This design was run with modified .lib files in place of the original ASAP7 PDK's. Gate delays, capacitances and power were changed (see the excerpt below), so these are not the results of the original ASAP7. The PDK's .lef, .gds and wire RC files are unchanged.

--- src/rtl/byte_fifo_pkg.sv ---
// Shared constants for the byte FIFO and the downstream 8-to-5 symbol modulator chain.
package byte_fifo_pkg;

  localparam int unsigned ByteWidth    = 8;
  localparam int unsigned DefaultDepth = 16;
  localparam int unsigned SymbolWidth  = 5;

endpackage

--- src/rtl/byte_fifo_mem.sv ---
// Byte register array: clocked write port, asynchronous read port for first-word-fall-through.
module byte_fifo_mem
  import byte_fifo_pkg::*;
#(
  parameter int unsigned DEPTH = DefaultDepth,
  parameter int unsigned AW    = 4
) (
  input  logic                 clk,
  input  logic                 we,
  input  logic [AW-1:0]        waddr,
  input  logic [ByteWidth-1:0] wdata,
  input  logic [AW-1:0]        raddr,
  output logic [ByteWidth-1:0] rdata
);

  logic [ByteWidth-1:0] mem_q [DEPTH];

  // Contents are deliberately not reset; pointers alone define validity.
  always_ff @(posedge clk) begin
    if (we) begin
      mem_q[waddr] <= wdata;
    end
  end

  assign rdata = mem_q[raddr];

endmodule

--- src/rtl/byte_fifo.sv ---
// First-word-fall-through byte FIFO with sticky overflow/underflow flags.
// Optional occupancy output enabled by defining BYTE_FIFO_LEVEL_EN.
module byte_fifo
  import byte_fifo_pkg::*;
#(
  parameter int unsigned DEPTH = DefaultDepth,
  parameter int unsigned AW    = 4
) (
  input  logic                 clk,
  input  logic                 reset,
  input  logic                 wr_en,
  input  logic [ByteWidth-1:0] din,
  input  logic                 rd,
  output logic [ByteWidth-1:0] dout,
  output logic                 rdy,
  output logic                 full,
  output logic                 ovf,
  output logic                 udf
`ifdef BYTE_FIFO_LEVEL_EN
  ,
  output logic [AW:0]          level
`endif
);

  logic [AW:0] wptr_q, wptr_d;
  logic [AW:0] rptr_q, rptr_d;
  logic        ovf_q, ovf_d;
  logic        udf_q, udf_d;
  logic        rd_acc, wr_acc;

  assign rdy  = (wptr_q == rptr_q);
  assign full = (wptr_q[AW-1:0] == rptr_q[AW-1:0]) && (wptr_q[AW] != rptr_q[AW]);

  // A read frees a slot in the same cycle, so a full FIFO can still accept a write.
  assign rd_acc = rd & ~rdy;
  assign wr_acc = wr_en & (~full | rd_acc);

  always_comb begin
    wptr_d = wptr_q;
    rptr_d = rptr_q;
    ovf_d  = ovf_q;
    udf_d  = udf_q;
    if (wr_acc) wptr_d = wptr_q + 1'b1;
    if (rd_acc) rptr_d = rptr_q + 1'b1;
    if (wr_en && !wr_acc) ovf_d = 1'b1;
    if (rd && rdy) udf_d = 1'b1;
  end

  always_ff @(posedge clk) begin
    if (reset) begin
      wptr_q <= '0;
      rptr_q <= '0;
      ovf_q  <= 1'b0;
      udf_q  <= 1'b0;
    end else begin
      wptr_q <= wptr_d;
      rptr_q <= rptr_d;
      ovf_q  <= ovf_d;
      udf_q  <= udf_d;
    end
  end

  assign ovf = ovf_q;
  assign udf = udf_q;

`ifdef BYTE_FIFO_LEVEL_EN
  logic [AW:0] level_q;

  always_ff @(posedge clk) begin
    if (reset) begin
      level_q <= '0;
    end else begin
      level_q <= wptr_d - rptr_d;
    end
  end

  assign level = level_q;
`endif

  byte_fifo_mem #(
    .DEPTH (DEPTH),
    .AW    (AW)
  ) u_mem (
    .clk   (clk),
    .we    (wr_acc),
    .waddr (wptr_q[AW-1:0]),
    .wdata (din),
    .raddr (rptr_q[AW-1:0]),
    .rdata (dout)
  );

endmodule

--- config.mk ---
export PLATFORM = asap7
export DESIGN_NAME = byte_fifo
export DESIGN_NICKNAME = d
export VERILOG_FILES = /design/src/rtl/byte_fifo_pkg.sv /design/src/rtl/byte_fifo_mem.sv /design/src/rtl/byte_fifo.sv
export SDC_FILE = /design/constraint.sdc
export NUM_CORES = 1
export LEC_CHECK = 0
export CAP_MARGIN = 20
export CORE_ASPECT_RATIO = 2
export CORE_MARGIN = 2.5
export CORE_UTILIZATION = 57
export CORNER = TC
export CTS_CLUSTER_DIAMETER = 25
export DETAILED_ROUTE_END_ITERATION = 10
export DONT_BUFFER_PORTS = 1
export GPL_TIMING_DRIVEN = 0
export PLACE_DENSITY = 0.78
export SLEW_MARGIN = 20
export SYNTH_ARGS = -nofsm -noshare
export SYNTH_HDL_FRONTEND = slang
export SYNTH_SLANG_ARGS = --single-unit
export TC_NLDM_LIB_FILES = /design/modified/asap7sc7p5t_AO_RVT_TT_nldm_211120.lib /design/modified/asap7sc7p5t_INVBUF_RVT_TT_nldm_220122.lib /design/modified/asap7sc7p5t_OA_RVT_TT_nldm_211120.lib /design/modified/asap7sc7p5t_SIMPLE_RVT_TT_nldm_211120.lib /design/modified/asap7sc7p5t_SEQ_RVT_TT_nldm_220123.lib
--- constraint.sdc ---
# times in ps, capacitances in fF
create_clock -name clk -period 220 [get_ports clk]
set_input_delay 11 -clock clk [delete_from_list [all_inputs] [get_ports clk]]
set_output_delay 11 -clock clk [all_outputs]
set_load 10 [all_outputs]
--- asap7_excerpts/config.mk ---
# From asap7/config.mk (excerpt)
# A value set with ?= is a default, which the design's own settings replace.
export DONT_USE_CELLS          = *x1p*_ASAP7* *xp*_ASAP7*
export DONT_USE_CELLS          += SDF* ICG*
export MIN_ROUTING_LAYER       ?= M2
export MIN_CLK_ROUTING_LAYER   ?= M4
export MAX_ROUTING_LAYER       ?= M7
--- asap7_excerpts/tech.lef ---
# From asap7/lef/asap7_tech_1x_201209.lef (excerpt)
LAYER M2
  TYPE ROUTING ;
  DIRECTION HORIZONTAL ;
  WIDTH 0.018 ;
  PITCH 0.045 0.036 ;
END M2
LAYER M3
  TYPE ROUTING ;
  DIRECTION VERTICAL ;
  PITCH 0.036 ;
  WIDTH 0.018 ;
END M3
LAYER M4
  TYPE ROUTING ;
  DIRECTION HORIZONTAL ;
  PITCH 0.048 ;
  WIDTH 0.024 ;
END M4
LAYER M5
  TYPE ROUTING ;
  DIRECTION VERTICAL ;
  PITCH 0.048 ;
  WIDTH 0.024 ;
END M5
LAYER M6
  TYPE ROUTING ;
  DIRECTION HORIZONTAL ;
  PITCH 0.064 ;
  WIDTH 0.032 ;
END M6
LAYER M7
  TYPE ROUTING ;
  DIRECTION VERTICAL ;
  PITCH 0.064 ;
  WIDTH 0.032 ;
  TYPE ROUTING ;
  DIRECTION VERTICAL ;
END M7
# From asap7/lef/asap7sc7p5t_28_R_1x_220121a.lef (excerpt)
SITE asap7sc7p5t
  CLASS CORE ;
  SIZE 0.054 BY 0.270 ;
END asap7sc7p5t
--- asap7_excerpts/setRC.tcl ---
# From asap7/setRC.tcl (excerpt)
# kohm/um and fF/um, for estimates until the routed wires are extracted.
set_layer_rc -layer M2 -resistance 4.62311E-02 -capacitance 1.84542E-01
set_layer_rc -layer M3 -resistance 3.63251E-02 -capacitance 1.53955E-01
set_layer_rc -layer M4 -resistance 2.03083E-02 -capacitance 1.89434E-01
set_layer_rc -layer M5 -resistance 1.93005E-02 -capacitance 1.71593E-01
set_layer_rc -layer M6 -resistance 1.18619E-02 -capacitance 1.76146E-01
set_layer_rc -layer M7 -resistance 1.25311E-02 -capacitance 1.47030E-01
set_wire_rc -signal -resistance 3.23151E-02 -capacitance 1.73323E-01
set_wire_rc -clock -resistance 5.13971E-02 -capacitance 1.44549E-01
--- asap7_excerpts/modified/cells.lib ---
/* modified .lib (not the original values) */
/* Excerpt of the modified library that the flow read. It holds, for a selection of cell families,
   the type with the most instances after synthesis of the first run. It also covers part of the
   worst setup path after synthesis of the first run. Delay tables are given for some arcs of that
   path, cut to the rows and columns near its slews and loads. Where several tables fit an arc's
   edges, the slowest sets its delay; tables that set no delay on this path are left out. Further
   tables are examples, with their first few index points only. Units and nominal conditions, the
   same in each file, are given once. Other cells, attributes and tables are omitted. */
/* /design/modified/asap7sc7p5t_AO_RVT_TT_nldm_211120.lib (modified) */
library (asap7sc7p5t_AO_RVT_TT_nldm_211120) {
  delay_model : table_lookup;
  capacitive_load_unit (1,ff);
  leakage_power_unit : "1pW";
  time_unit : "1ps";
  voltage_unit : "1V";
  nom_voltage : 0.7;
  lu_table_template (delay_template_7x7_x1) {
    variable_1 : input_net_transition;
    variable_2 : total_output_net_capacitance;
  }
  cell (AO21x1_ASAP7_75t_R) {
    area : 0.08748;
    leakage_power () {
      value : 220.826;
    }
    pin (Y) {
      direction : output;
      function : "(A1 * A2) + (B)";
      max_capacitance : 46.08;
      timing () {
        related_pin : "A2";
        timing_sense : positive_unate;
        timing_type : combinational;
        cell_rise (delay_template_7x7_x1) {
          index_1 ("5, 10, 20");
          index_2 ("0.72, 1.44");
          values ( \
            "12.6029, 15.0788", \
            "13.7469, 16.2178", \
            "15.9173, 18.3793" \
          );
        }
      }
    }
    pin (A1) {
      direction : input;
      capacitance : 0.533784;
    }
    pin (A2) {
      direction : input;
      capacitance : 0.547219;
    }
    pin (B) {
      direction : input;
      capacitance : 0.547908;
    }
  }
}
/* /design/modified/asap7sc7p5t_INVBUF_RVT_TT_nldm_220122.lib (modified) */
library (asap7sc7p5t_INVBUF_RVT_TT_nldm_211120) {
  lu_table_template (delay_template_7x7_x1) {
    variable_1 : input_net_transition;
    variable_2 : total_output_net_capacitance;
  }
  cell (BUFx2_ASAP7_75t_R) {
    area : 0.0729;
    leakage_power () {
      value : 216.917;
    }
    pin (Y) {
      direction : output;
      function : "A";
      max_capacitance : 92.16;
    }
    pin (A) {
      direction : input;
      capacitance : 0.609078;
    }
  }
  cell (BUFx6f_ASAP7_75t_R) {
    area : 0.1458;
    pin (Y) {
      direction : output;
      function : "A";
      max_capacitance : 184.32;
      timing () {
        related_pin : "A";
        timing_sense : positive_unate;
        timing_type : combinational;
        cell_rise (delay_template_7x7_x1) {
          index_1 ("10, 20");
          index_2 ("11.52, 23.04");
          values ( \
            "16.6284, 22.35", \
            "18.9886, 24.7051" \
          );
        }
      }
    }
    pin (A) {
      direction : input;
      capacitance : 1.37127;
    }
  }
  cell (INVx1_ASAP7_75t_R) {
    area : 0.04374;
    leakage_power () {
      value : 131.478;
    }
    pin (Y) {
      direction : output;
      function : "!A";
      max_capacitance : 46.08;
      timing () {
        related_pin : "A";
        timing_sense : negative_unate;
        timing_type : combinational;
        cell_rise (delay_template_7x7_x1) {
          index_1 ("5, 10");
          index_2 ("0.72, 1.44");
          values ( \
            "7.59787, 10.8254", \
            "9.5693, 12.7775" \
          );
        }
      }
    }
    pin (A) {
      direction : input;
      capacitance : 0.68812;
    }
  }
}
/* /design/modified/asap7sc7p5t_OA_RVT_TT_nldm_211120.lib (modified) */
library (asap7sc7p5t_OA_RVT_TT_nldm_211120) {
  lu_table_template (delay_template_7x7_x1) {
    variable_1 : input_net_transition;
    variable_2 : total_output_net_capacitance;
  }
  power_lut_template (power_template_7x7_x1) {
    variable_1 : input_transition_time;
    variable_2 : total_output_net_capacitance;
  }
  cell (OA21x2_ASAP7_75t_R) {
    area : 0.10206;
    leakage_power () {
      value : 289.85;
    }
    pin (Y) {
      direction : output;
      function : "(A1 * B) + (A2 * B)";
      max_capacitance : 92.16;
      timing () {
        related_pin : "A1";
        timing_sense : positive_unate;
        timing_type : combinational;
        cell_rise (delay_template_7x7_x1) {
          index_1 ("5, 10");
          index_2 ("1.44, 2.88");
          values ( \
            "13.0416, 15.3219", \
            "13.982, 16.2607" \
          );
        }
      }
      internal_power () {
        related_pin : "B";
        when : "(!A1 * A2)";
        rise_power (power_template_7x7_x1) {
          index_1 ("5, 10, 20");
          index_2 ("1.44, 2.88");
          values ( \
            "0.238568, 0.250097", \
            "0.233482, 0.244664", \
            "0.227735, 0.232911" \
          );
        }
      }
    }
    pin (A1) {
      direction : input;
      capacitance : 0.493669;
    }
    pin (A2) {
      direction : input;
      capacitance : 0.520553;
    }
    pin (B) {
      direction : input;
      capacitance : 0.509662;
    }
  }
}
/* /design/modified/asap7sc7p5t_SIMPLE_RVT_TT_nldm_211120.lib (modified) */
library (asap7sc7p5t_SIMPLE_RVT_TT_nldm_211120) {
  lu_table_template (delay_template_7x7_x1) {
    variable_1 : input_net_transition;
    variable_2 : total_output_net_capacitance;
  }
  power_lut_template (power_template_7x7_x1) {
    variable_1 : input_transition_time;
    variable_2 : total_output_net_capacitance;
  }
  cell (AND2x4_ASAP7_75t_R) {
    area : 0.1458;
    pin (Y) {
      direction : output;
      function : "(A * B)";
      max_capacitance : 184.32;
      timing () {
        related_pin : "B";
        timing_sense : positive_unate;
        timing_type : combinational;
        cell_rise (delay_template_7x7_x1) {
          index_1 ("10, 20, 40");
          index_2 ("2.88, 5.76, 11.52");
          values ( \
            "14.7306, 17.3441, 21.9296", \
            "17.0653, 19.6722, 24.2569", \
            "20.639, 23.3112, 27.9694" \
          );
        }
      }
    }
    pin (A) {
      direction : input;
      capacitance : 0.818256;
    }
    pin (B) {
      direction : input;
      capacitance : 0.789134;
    }
  }
  cell (AND3x1_ASAP7_75t_R) {
    area : 0.08748;
    leakage_power () {
      value : 156.178;
    }
    pin (Y) {
      direction : output;
      function : "(A * B * C)";
      max_capacitance : 46.08;
    }
    pin (A) {
      direction : input;
      capacitance : 0.471804;
    }
    pin (B) {
      direction : input;
      capacitance : 0.442412;
    }
    pin (C) {
      direction : input;
      capacitance : 0.441832;
    }
  }
  cell (AND5x2_ASAP7_75t_R) {
    area : 0.2916;
    pin (Y) {
      direction : output;
      function : "(A * B * C * D * E)";
      max_capacitance : 368.64;
      timing () {
        related_pin : "D";
        timing_sense : positive_unate;
        timing_type : combinational;
        cell_rise (delay_template_7x7_x1) {
          index_1 ("10, 20");
          index_2 ("5.76, 11.52");
          values ( \
            "36.9428, 46.5244", \
            "38.5539, 48.1306" \
          );
        }
      }
    }
    pin (A) {
      direction : input;
      capacitance : 0.797932;
    }
    pin (B) {
      direction : input;
      capacitance : 0.759177;
    }
    pin (C) {
      direction : input;
      capacitance : 0.782254;
    }
    pin (D) {
      direction : input;
      capacitance : 0.758094;
    }
    pin (E) {
      direction : input;
      capacitance : 0.747947;
    }
  }
  cell (NAND2x1_ASAP7_75t_R) {
    area : 0.08748;
    leakage_power () {
      value : 115.869;
    }
    pin (Y) {
      direction : output;
      function : "(!A) + (!B)";
      max_capacitance : 46.08;
      timing () {
        related_pin : "A";
        timing_sense : negative_unate;
        timing_type : combinational;
        cell_rise (delay_template_7x7_x1) {
          index_1 ("5, 10");
          index_2 ("0.72, 1.44");
          values ( \
            "6.53757, 8.40502", \
            "7.61827, 9.54702" \
          );
        }
      }
      internal_power () {
        related_pin : "B";
        rise_power (power_template_7x7_x1) {
          index_1 ("5, 10, 20");
          index_2 ("0.72, 1.44");
          values ( \
            "0.174506, 0.181447", \
            "0.16764, 0.173079", \
            "0.160849, 0.164987" \
          );
        }
      }
    }
    pin (A) {
      direction : input;
      capacitance : 1.16842;
    }
    pin (B) {
      direction : input;
      capacitance : 1.16859;
    }
  }
  cell (NOR2x1_ASAP7_75t_R) {
    area : 0.08748;
    leakage_power () {
      value : 153.457;
    }
    pin (Y) {
      direction : output;
      function : "(!A * !B)";
      max_capacitance : 46.08;
      timing () {
        related_pin : "A";
        timing_sense : negative_unate;
        timing_type : combinational;
        cell_rise (delay_template_7x7_x1) {
          index_1 ("5, 10, 20");
          index_2 ("0.72, 1.44");
          values ( \
            "5.98252, 7.79102", \
            "6.95173, 8.77451", \
            "8.49057, 10.5189" \
          );
        }
      }
    }
    pin (A) {
      direction : input;
      capacitance : 1.12152;
    }
    pin (B) {
      direction : input;
      capacitance : 1.13924;
    }
  }
  cell (OR4x1_ASAP7_75t_R) {
    area : 0.10206;
    leakage_power () {
      value : 133.24;
    }
    pin (Y) {
      direction : output;
      function : "(A) + (B) + (C) + (D)";
      max_capacitance : 46.08;
      timing () {
        related_pin : "A";
        timing_sense : positive_unate;
        timing_type : combinational;
        cell_rise (delay_template_7x7_x1) {
          index_1 ("5, 10");
          index_2 ("0.72, 1.44, 2.88");
          values ( \
            "12.0119, 14.7404, 19.9228", \
            "13.5203, 16.2359, 21.4232" \
          );
        }
      }
    }
    pin (A) {
      direction : input;
      capacitance : 0.542519;
    }
    pin (B) {
      direction : input;
      capacitance : 0.502188;
    }
    pin (C) {
      direction : input;
      capacitance : 0.498477;
    }
    pin (D) {
      direction : input;
      capacitance : 0.516181;
    }
  }
  cell (XNOR2x1_ASAP7_75t_R) {
    area : 0.17496;
    leakage_power () {
      value : 590.164;
    }
    pin (Y) {
      direction : output;
      function : "(A * B) + (!A * !B)";
      max_capacitance : 46.08;
    }
    pin (A) {
      direction : input;
      capacitance : 1.48917;
    }
    pin (B) {
      direction : input;
      capacitance : 1.48602;
    }
  }
  cell (XOR2x1_ASAP7_75t_R) {
    area : 0.17496;
    pin (Y) {
      direction : output;
      function : "(A * !B) + (!A * B)";
      max_capacitance : 46.08;
      timing () {
        related_pin : "B";
        timing_sense : positive_unate;
        timing_type : combinational;
        when : "!A";
        cell_rise (delay_template_7x7_x1) {
          index_1 ("10, 20");
          index_2 ("0.72, 1.44, 2.88");
          values ( \
            "14.332, 16.445, 20.5272", \
            "16.277, 18.4186, 22.5687" \
          );
        }
      }
    }
    pin (A) {
      direction : input;
      capacitance : 1.48862;
    }
    pin (B) {
      direction : input;
      capacitance : 1.49213;
    }
  }
}
/* /design/modified/asap7sc7p5t_SEQ_RVT_TT_nldm_220123.lib (modified) */
library (asap7sc7p5t_SEQ_RVT_TT_nldm_220123) {
  lu_table_template (delay_template_7x7) {
    variable_1 : input_net_transition;
    variable_2 : total_output_net_capacitance;
  }
  power_lut_template (passive_power_template_7x1) {
    variable_1 : input_transition_time;
  }
  cell (DFFHQNx1_ASAP7_75t_R) {
    area : 0.2916;
    leakage_power () {
      value : 356.092;
    }
    pin (QN) {
      direction : output;
      function : "IQN";
      max_capacitance : 46.08;
      timing () {
        related_pin : "CLK";
        timing_sense : non_unate;
        timing_type : rising_edge;
        cell_rise (delay_template_7x7) {
          index_1 ("5, 10");
          index_2 ("5.76, 11.52, 23.04");
          values ( \
            "78.8427, 104.368, 153.672", \
            "80.7123, 106.238, 155.537" \
          );
        }
      }
    }
    pin (CLK) {
      direction : input;
      capacitance : 0.52221;
      internal_power () {
        when : "(!D * !QN)";
        fall_power (passive_power_template_7x1) {
          index_1 ("5, 10, 20");
          values ( \
            "0.832064, 0.827087, 0.818534" \
          );
        }
      }
    }
    pin (D) {
      direction : input;
      capacitance : 0.614704;
    }
    ff (IQN,IQNN) {
      clocked_on : "CLK";
      next_state : "!D";
    }
  }
}
Results with the modified .lib:
Word level (Yosys, flattened, before mapping). Memory sizes are Yosys's and may differ from the RTL's. A register that Yosys moved wholly into a read port is not among the register bits. Cells that the tools add are included.

Flip-flop bits (word level): 12. Output and inout bits: 12. Logic and storage cells: 23. Memories: 1. Bits of input ports: 12. RAM bits: 128.

Memories: u_mem.mem_q (words 16, bits a word 8, rd ports 1, clocked after Yosys merged registers in 1, wr ports 1, line byte_fifo_mem.sv:16) `logic [ByteWidth-1:0] mem_q [DEPTH];`.

Bitwise gates (word level): 5. Equal/unequal tests: 3. Multiplexer cells: 4. Reduce and logical (&&, ||, !) cells: 4. $add $sub $neg: 2.

Operators by type and width (number): 5-bit by 1-bit adder with 5-bit output (second input constant) (2); 4-bit two-way mux (2); 5-bit == test (1); 4-bit == test (1); 1-bit logical AND (3); 1-bit AND (2); 1-bit two-way mux (2); 1-bit inverter (2); 1-bit zero test (1); 1-bit != test (1); 1-bit bitwise OR (1).

Longest topological paths before layout. Gate-level depths: netlist of the first run.

Depth after elaboration: 7. Gate-level depth with buffers: 9. Depth with buffers taken out: 5.

Modules after synthesis. Synthesis of the first run repeated with hierarchy kept, for this count alone.

Cells, all modules: 764. Area, all modules: 99.727 µm².

Modules (own cells, without submodules): byte_fifo_mem (cells an instance 690, sequential area each 37.325 µm², area each 89.302 µm², instances 1); byte_fifo (cells an instance 74, sequential area each 3.499 µm², area each 10.425 µm², instances 1).

Worst setup path after synthesis of the first run. Ideal clock, no wire load.

Kind: register -> register. Start point: register wptr_q[2]. End point: register wptr_q[4]. Path buffers: 2. Clock period less this slack: 230.1 ps. Data arrival time: 216.4 ps. Data required time: 206.4 ps. Setup time: 13.6 ps. Setup slack: -10.1 ps. Stages on the path, launching flop included: 8. Cell sequence: DFFHQNx1 XNOR2x1 AND5x2 BUFx6f AO21x1 BUFx6f XOR2x1 AND2x4.

Cells in the longest elaborated chain, start to end: 5. Elaborated cells on any way between the ends: 9. Those cells by class: add/sub (1); eq/ne (2); bitwise (5); reduce/logical (1).

Ends and longest elaborated chain: start, declared (line byte_fifo.sv:25) `logic [AW:0] wptr_q, wptr_d;`; start signal, assigned (line byte_fifo.sv:56) `wptr_q <= wptr_d;`; 4-bit == test (line byte_fifo.sv:32) `assign full = (wptr_q[AW-1:0] == rptr_q[AW-1:0]) && (wptr_q[AW] != rptr_q[AW]);`; 1-bit logical AND (line byte_fifo.sv:32); via full (line byte_fifo.sv:16) `output logic full,`; 1-bit inverter (line byte_fifo.sv:36) `assign wr_acc = wr_en & (~full | rd_acc);`; 1-bit bitwise OR (line byte_fifo.sv:36); 1-bit AND (line byte_fifo.sv:36).

The timed path passes the listed nets, and every way through them passes these cells. A chain may end at the register's enable or synchronous reset.

The excerpt's cells in the synthesized netlist of the first run.
Cells by type: NAND2x1 (number 197, area 17.234 µm²); DFFHQNx1 (number 144, area 41.990 µm²); OA21x2 (number 131, area 13.370 µm²); INVx1 (number 78, area 3.412 µm²); BUFx2 (number 35, area 2.552 µm²); BUFx6f (number 25, area 3.645 µm²); AO21x1 (number 18, area 1.575 µm²); OR4x1 (number 14, area 1.429 µm²); AND3x1 (number 11, area 0.962 µm²); XNOR2x1 (number 5, area 0.875 µm²); NOR2x1 (number 5, area 0.437 µm²); AND5x2 (number 1, area 0.292 µm²); XOR2x1 (number 1, area 0.175 µm²); AND2x4 (number 1, area 0.146 µm²); types not in the excerpt (18) (number 129, area 15.178 µm²); all cells (number 795, area 103.270 µm²).

Slew, load and delay along the worst setup path after synthesis of the first run. Ideal clock, no wire load.

Kind: register -> register. Clock arrival at the launching flip-flop: 0.0 ps.

Arcs: DFFHQNx1 (arc CLK->QN, edges rise->rise, input slew 0.0 ps, fanout 7, output load 5.79 fF, arc delay 77.1 ps, output arrival 77.1 ps); XNOR2x1 (arc B->Y, edges rise->rise, input slew 65.9 ps, fanout 1, output load 0.76 fF, arc delay 22.2 ps, output arrival 99.3 ps); AND5x2 (arc D->Y, edges rise->rise, input slew 17.7 ps, fanout 2, output load 2.74 fF, arc delay 33.2 ps, output arrival 132.4 ps); BUFx6f (arc A->Y, edges rise->rise, input slew 16.3 ps, fanout 10, output load 14.82 fF, arc delay 19.7 ps, output arrival 152.2 ps); AO21x1 (arc A2->Y, edges rise->rise, input slew 18.8 ps, fanout 1, output load 1.37 fF, arc delay 17.9 ps, output arrival 170.1 ps); BUFx6f (arc A->Y, edges rise->rise, input slew 12.4 ps, fanout 9, output load 11.60 fF, arc delay 17.2 ps, output arrival 187.3 ps); XOR2x1 (arc B->Y, edges rise->rise, input slew 15.3 ps, fanout 1, output load 0.79 fF, arc delay 15.6 ps, output arrival 202.9 ps); AND2x4 (arc B->Y, edges rise->rise, input slew 13.9 ps, fanout 1, output load 0.61 fF, arc delay 13.6 ps, output arrival 216.4 ps).

Data arrival time: 216.4 ps. Data required time: 206.4 ps. Setup slack: -10.1 ps.

Results with the modified .lib:
==> run_results.csv, run 1 <==
group,metric,value,unit
power_and_ir_drop,power,0.003045,W
synth,syn_avg_cell_area,0.1299,um2
final_layout,multi_input_area,53.04,um2
synth,syn_area,103.3,um2
clock_network,h-tree-depth,4,
drt,vias_per_cell,6.948,
timing,setup_tns,-2832,ps
final_layout,fillers,780,
place,dp_hpwl,1.666,mm
critical_path,r2r_slack,-27,ps
drt,wl_m4,203,um
grt,overflow,0,
timing,rsz0062_at_grt,"yes",
power_and_ir_drop,p_int,0.002209,W
synth,ys_types,32,
drt,drt-m2-wl,773,um
drt,first_iter_violations,168,
synth,async_reset_ff_share,0,%
clock_network,root_buffer,"BUFx4",
power_and_ir_drop,power_frac_comb,26.6,%
power_and_ir_drop,irDropWorstVdd,9467,uV
clock_network,cts_tree,"built",
power_and_ir_drop,p_per_area,22940,mW/mm2
outcome,status,"finished with violations",
floorplanning,pin_count,24,
synth,synthAdderAreaFrac,0,%
power_and_ir_drop,p_leak,238.6,nW
drt,num_vias,7587,
timing,whs,1.931,ps
floorplanning,fp.dieW,14.52,um
timing,finClkSkew,5.750,ps
floorplanning,chipHeight,24.03,um
timing,timing.final.crit_share,125.3,%
critical_path,crit_fanout,10,
floorplanning,core,176.1,um2
outcome,violations,"negative setup slack",
drt,drc_errors,0,
grt,grt_max_degree,17,
drt,drtPass1Iterations,4,
drt,antenna_left,0,
power_and_ir_drop,p_seq_share,48.0,%
power_and_ir_drop,swShare,27.46,%
clock_network,clk_pin_slew,13,ps
power_and_ir_drop,p_switching,0.0008360,W
clock_network,insertion_delay,64,ps
final_layout,n_antenna_cell,0,
timing,tightest_slew,116.7,ps
grt,grt_pass1_wl,3.881,mm
grt,grt_usage,8.795,%
place,portBuffers,0,
flow_run,drv_cap,0,
floorplanning,rows,69,
critical_path,endpoint_kind,"primary output",
place,place.gp.congestion,0.5806,
clock_network,cts_buffer_depth,2,
critical_path,critical_path_class,"reg2out",
critical_path,cp.arrival,265,ps
place,dp_cells,933,
worst_hold_path,hold_class,"in2reg",
drt,wire_per_inst,2.353,um
final_layout,ff_latch_area,42.08,um2
synth,synth.ff_latch_count,144,
drt,wl,2.569,mm
timing,final-hold-violation-count,0,
critical_path,start_kind,"flip-flop",
floorplanning,start_util,58.66,%
grt,grt_pass1_vias,7286,
power_and_ir_drop,clkPwrFrac,25.3,%
synth,yosysSeqAreaShare,40.66,%
final_layout,area_growth,28.50,%
synth,synth_compound_area_share,23.62,%
synth,synthSimpleGateAreaFrac,22.62,%
timing,drv_slew,0,
timing,setup_ws,-55.73,ps
floorplanning,die_area,348.9,um2
synth,synth_nets,807,
timing,setup_viol,151,
final_layout,instances_no_fill,1092,
drt,routed-wl-m3,1.501,mm
clock_network,cts.sinks,144,
final_layout,nets,953,
synth,synth.top_cell.area_share,40.66,%
synth,synthFlopType,"DFFHQNx1",
synth,yosysWarnings,1,
critical_path,critPathRequiredTime,209,ps
timing,post-route-min-period,275.7,ps
synth,synth_cells,795,
synth,synthXorXnorAreaFrac,2.104,%
synth,synthTopCellsByArea,"DFFHQNx1 41%, NAND2x1 17%, OA21x2 13%",
timing,timing.fmax,3.627,GHz
synth,synth_area_leader_cell,"DFFHQNx1",
timing,relSlewSlack,63.54,%
synth,synth_comb_area_leader,"compound AO/OA/AOI/OAI gates",
final_layout,drive_above_1_share,54.19,%
clock_network,cts_buffers,17,
cell type report:
type                       count  share of cell area [%]
inverter                      79                   2.791
timing repair buffer         129                   10.70
clock inverter                14                   1.165
tap                          138                   3.032
buffer                        73                   7.965
multi-input combinational    497                   39.97
sequential                   144                   31.71
clock buffer                  18                   2.670
per-stage QoR:
step | setup slack [ps] | cell area [um2] | util, %
after floorplan | -4.379 | 104.3 | -
after global placement | -18.07 | 108.4 | 61.56
after detailed placement | -19.36 | 108.4 | 61.56
after CTS | -54.00 | 130.6 | 74.18
after global routing | -61.21 | 132.7 | 75.38
final | -55.73 | 132.7 | 75.38
flip-flops by register name, indices dropped and copies added (netlist names), named ones only:
signal / cells
wptr_q: 5
ovf: 1
udf: 1
rptr_q: 5
u_mem.mem_q: 128
synth_stat cells (2+ instances only):
cell        n
AND2x2      2
AND3x1     11
AO21x1     18
AOI21x1     2
BUFx12f     2
BUFx2      35
BUFx3      13
BUFx6f     25
DFFHQNx1  144
INVx1      78
NAND2x1   197
NOR2x1      5
OA211x2    64
OA21x2    131
OA33x2      8
OAI21x1     5
OR3x1       9
OR4x1      14
OR5x1      10
XNOR2x1     5
XNOR2x2     2
XOR2x2      5
routing by layer:
layer  track usage (%)  share of wire [%]
M4               2.774                7.9
M6                   0                  0
M3               21.39                 58
M2               14.71                 30
M7                   0                  0
M5               3.002                3.5
worst max-delay path, cell delays in order, from the launching register on:
cell and delay (ps):
DFFHQNx1 56, BUFx5 24, BUFx6f 19, NAND2x1 6
OA211x2 23, OR4x1 37, AND3x4 28
repair_timing:
item / 4_1_cts / 5_1_grt
endpoints found under the hold margin: 143 / 0
endpoints found under the setup margin: 147 / 153
gates resized for setup: 140 / 34
hold buffers: 45 / 0
pin swaps: 12 / 18
gates cloned: 20 / 0
setup buffers: 55 / 10
power groups by stage:
stage | combinational [W] | clock [W] | sequential, W
6_report | 0.000811 | 0.000771 | 0.00146
3_5_place_dp | 0.000698 | 0 | 0.00148
5_1_grt | 0.000835 | 0.000793 | 0.00147
3_3_place_gp | 0.000693 | 0 | 0.00148
4_1_cts | 0.000797 | 0.000767 | 0.00146
2_1_floorplan | 0.000629 | 0 | 0.00147
path summary, 6_finish.rpt:
check	start	end	cells after the start
hold / removal	din[6]	u_mem.mem_q[6][6]$_DFFE_PP_	5
hold reg to reg	u_mem.mem_q[6][3]$_DFFE_PP_	u_mem.mem_q[6][3]$_DFFE_PP_	2
setup reg to reg	wptr_q[1]$_SDFFE_PP0P_	u_mem.mem_q[12][5]$_DFFE_PP_	9
setup / recovery	flip-flop	dout[4]	6
logic make-up (layout without fill, tap and decap cells):
| kind of cell | after synthesis | after routing |
|---|---|---|
| flip-flops | 144 | 144 |
| AO/OA/AOI/OAI | 228 | 228 |
| buffers and inverters | 154 | 313 |
| AND/OR/NAND/NOR | 256 | 256 |
| XOR/XNOR | 13 | 13 |
layout by cell type, fill, tap and decap left out, drive strengths merged, types with 8 or more instances in the layout:
master,n
OR4,14
OA33,8
INV,92
OA211,64
BUF,220
OR5,10
OR3,9
AO21,18
AND3,12
OA21,131
NAND2,197
DFFHQN,144
(Power assumes the default switching activity.)
==> run 2, diff against run 1 <==
Settings changed: CORE_UTILIZATION 57 to 65, PLACE_DENSITY 0.78 to 0.84, TNS_END_PERCENT set to 30.
Clock period 220 ps to 340 ps, I/O delays scaled along.
Results with the modified .lib:
==> run_results.csv, run 2 (synthesized netlist as in run 1, its figures left out) <==
group,metric,value,unit
grt,grt_max_degree,17,
critical_path,critical_path_class,"reg2out",
floorplanning,pin_count,24,
place,dp_slack,91.23,ps
power_and_ir_drop,power,0.001948,W
floorplanning,core,155.4,um2
timing,setup_viol,0,
clock_network,cts_buffers,17,
floorplanning,die_area,317.5,um2
grt,grt_pass1_wl,3.527,mm
place,portBuffers,0,
clock_network,cts_setup_buffers,0,
outcome,status,"finished, final reports clean",
final_layout,largest_registers,"u_mem.mem_q x128, rptr_q x5, wptr_q x5",
place,dp_hpwl,1.656,mm
final_layout,nets,887,
worst_hold_path,hold_class,"in2reg",
floorplanning,start_util,66.44,%
grt,grt_use_m3,21.32,%
grt,overflow,0,
final_layout,largest_register_ffs,128,
timing,final-hold-violation-count,0,
critical_path,crit_slowest_cell,"DFFHQNx1",
critical_path,crit_chain,"BUFx2 > INVx1 > BUFx2 > OA211x2 > OR4x1 > AND3x1",
clock_network,ctsResizeCount,0,
final_layout,final_common_cell,"NAND2x1",
drt,drtPass1Iterations,4,
clock_network,h-tree-depth,4,
timing,timing.fmax,3.138,GHz
power_and_ir_drop,p_per_area,16690,mW/mm2
timing,tightest_slew,115.3,ps
place,place_area,107.1,um2
final_layout,drive_above_1_share,43.29,%
final_layout,area_growth,12.97,%
timing,relSlewSlack,63.96,%
final_layout,top_register,"u_mem.mem_q",
drt,drc_errors,0,
critical_path,crit_path_frequent_cell,"BUFx2",
drt,vias_per_cell,7.061,
flow_run,drv_cap,0,
critical_path,critPathRequiredTime,323,ps
drt,wire_per_inst,2.262,um
critical_path,crit_fanout,10,
floorplanning,chipHeight,22.82,um
final_layout,finalInstanceArea,116.7,um2
floorplanning,fp.dieW,13.91,um
power_and_ir_drop,irDropWorstVdd,5418,uV
timing,setup_tns,0,ps
timing,rsz0062_at_grt,"no",
final_layout,mostFrequentLayoutCells,"197 x NAND2x1, 144 x DFFHQNx1, 131 x OA21x2",
drt,first_iter_violations,163,
timing,post-route-min-period,318.7,ps
place,place.gp.congestion,0.5979,
clock_network,cts_tree,"built",
critical_path,start_kind,"flip-flop",
drt,wl,2.300,mm
floorplanning,rows,65,
timing,drv_slew,0,
grt,grt_usage,8.690,%
critical_path,endpoint_kind,"primary output",
clock_network,cts-hold-fix-buffers,61,
drt,num_vias,7181,
critical_path,critPathMaxStageDelay,52,ps
timing,timing.final.crit_share,93.73,%
power_and_ir_drop,p_leak,174.5,nW
clock_network,insertion_delay,64,ps
clock_network,cts.sinks,144,
timing,whs,5.646,ps
grt,grt_pass1_vias,6812,
timing,finClkSkew,6.033,ps
grt,use_m2,15.35,%
grt,grt_util_m4,2.096,%
final_layout,n_antenna_cell,0,
timing,setup_ws,21.32,ps
clock_network,root_buffer,"BUFx4",
clock_network,clk_pin_slew,11,ps
grt,grt.busiest_layer,"M3",
critical_path,cp.arrival,302,ps
drt,antenna_left,0,
clock_network,cts_buffer_depth,2,
run 2: changes by cell type in the layout (fill, tap and decap cells not counted), moves of 8 or more:
| cell | delta |
|---|---|
| BUFx2 | +30 |
| BUFx3 | -18 |
| NAND2x1 | +40 |
| NAND2x2 | -40 |
| AND3x1 | +8 |
| BUFx6f | -53 |
| BUFx12f | -17 |
run 2: layout make-up:
class                   instances  area, um2
fillers                       749      38.75
clock inverters                 7     0.5540
clock buffers                  24      4.607
multi-input cells             497      49.92
repair buffers                 61      4.447
inverters                      79      3.499
flip-flops and latches        144      41.99
plain buffers                  75      7.859
well taps                     130      3.791
run 2: power breakdown:
part	total, W	internal, W	leakage (nW)	switching (W)
clock	0.000522	0.000309	12.4	0.000213
sequential	0.000941	0.000878	50.2	0.0000637
combinational	0.000484	0.000267	112	0.000217
run 2: layer usage:
layer / vias up / wire (um)
M7: - / 0
M6: 0 / 0
M5: 0 / 57
M4: 44 / 193
M3: 400 / 1343
M2: 3941 / 704
M1: 2796 / -
run 2: worst paths after layout:
check | from | endpoint | slack, ps | depth (start not counted)
hold reg to reg | u_mem.mem_q[15][7]$_DFFE_PP_ | u_mem.mem_q[15][7]$_DFFE_PP_ | 59 | 2
setup / recovery | flip-flop | dout[5] | 21 | 6
hold / removal | wr_en | ovf$_SDFFE_PP0P_ | 6 | 5
setup reg to reg | wptr_q[3]$_SDFFE_PP0P_ | u_mem.mem_q[5][6]$_DFFE_PP_ | 71 | 8
run 2: through the flow:
step,utilization (%),instances
2_1_floorplan,-,795
4_1_cts,75.07,1017
5_1_grt,75.07,1017
6_report,75.07,1017
3_5_place_dp,68.88,925
3_3_place_gp,68.88,925
run 2: critical path: cells and delay by family, from the launching register on:
kind / cells / cell delay [ps]
DFF: 1 / 52
AOI/OAI and AO/OA: 1 / 24
buffers and inverters: 3 / 81
and+or+nand+nor: 2 / 76
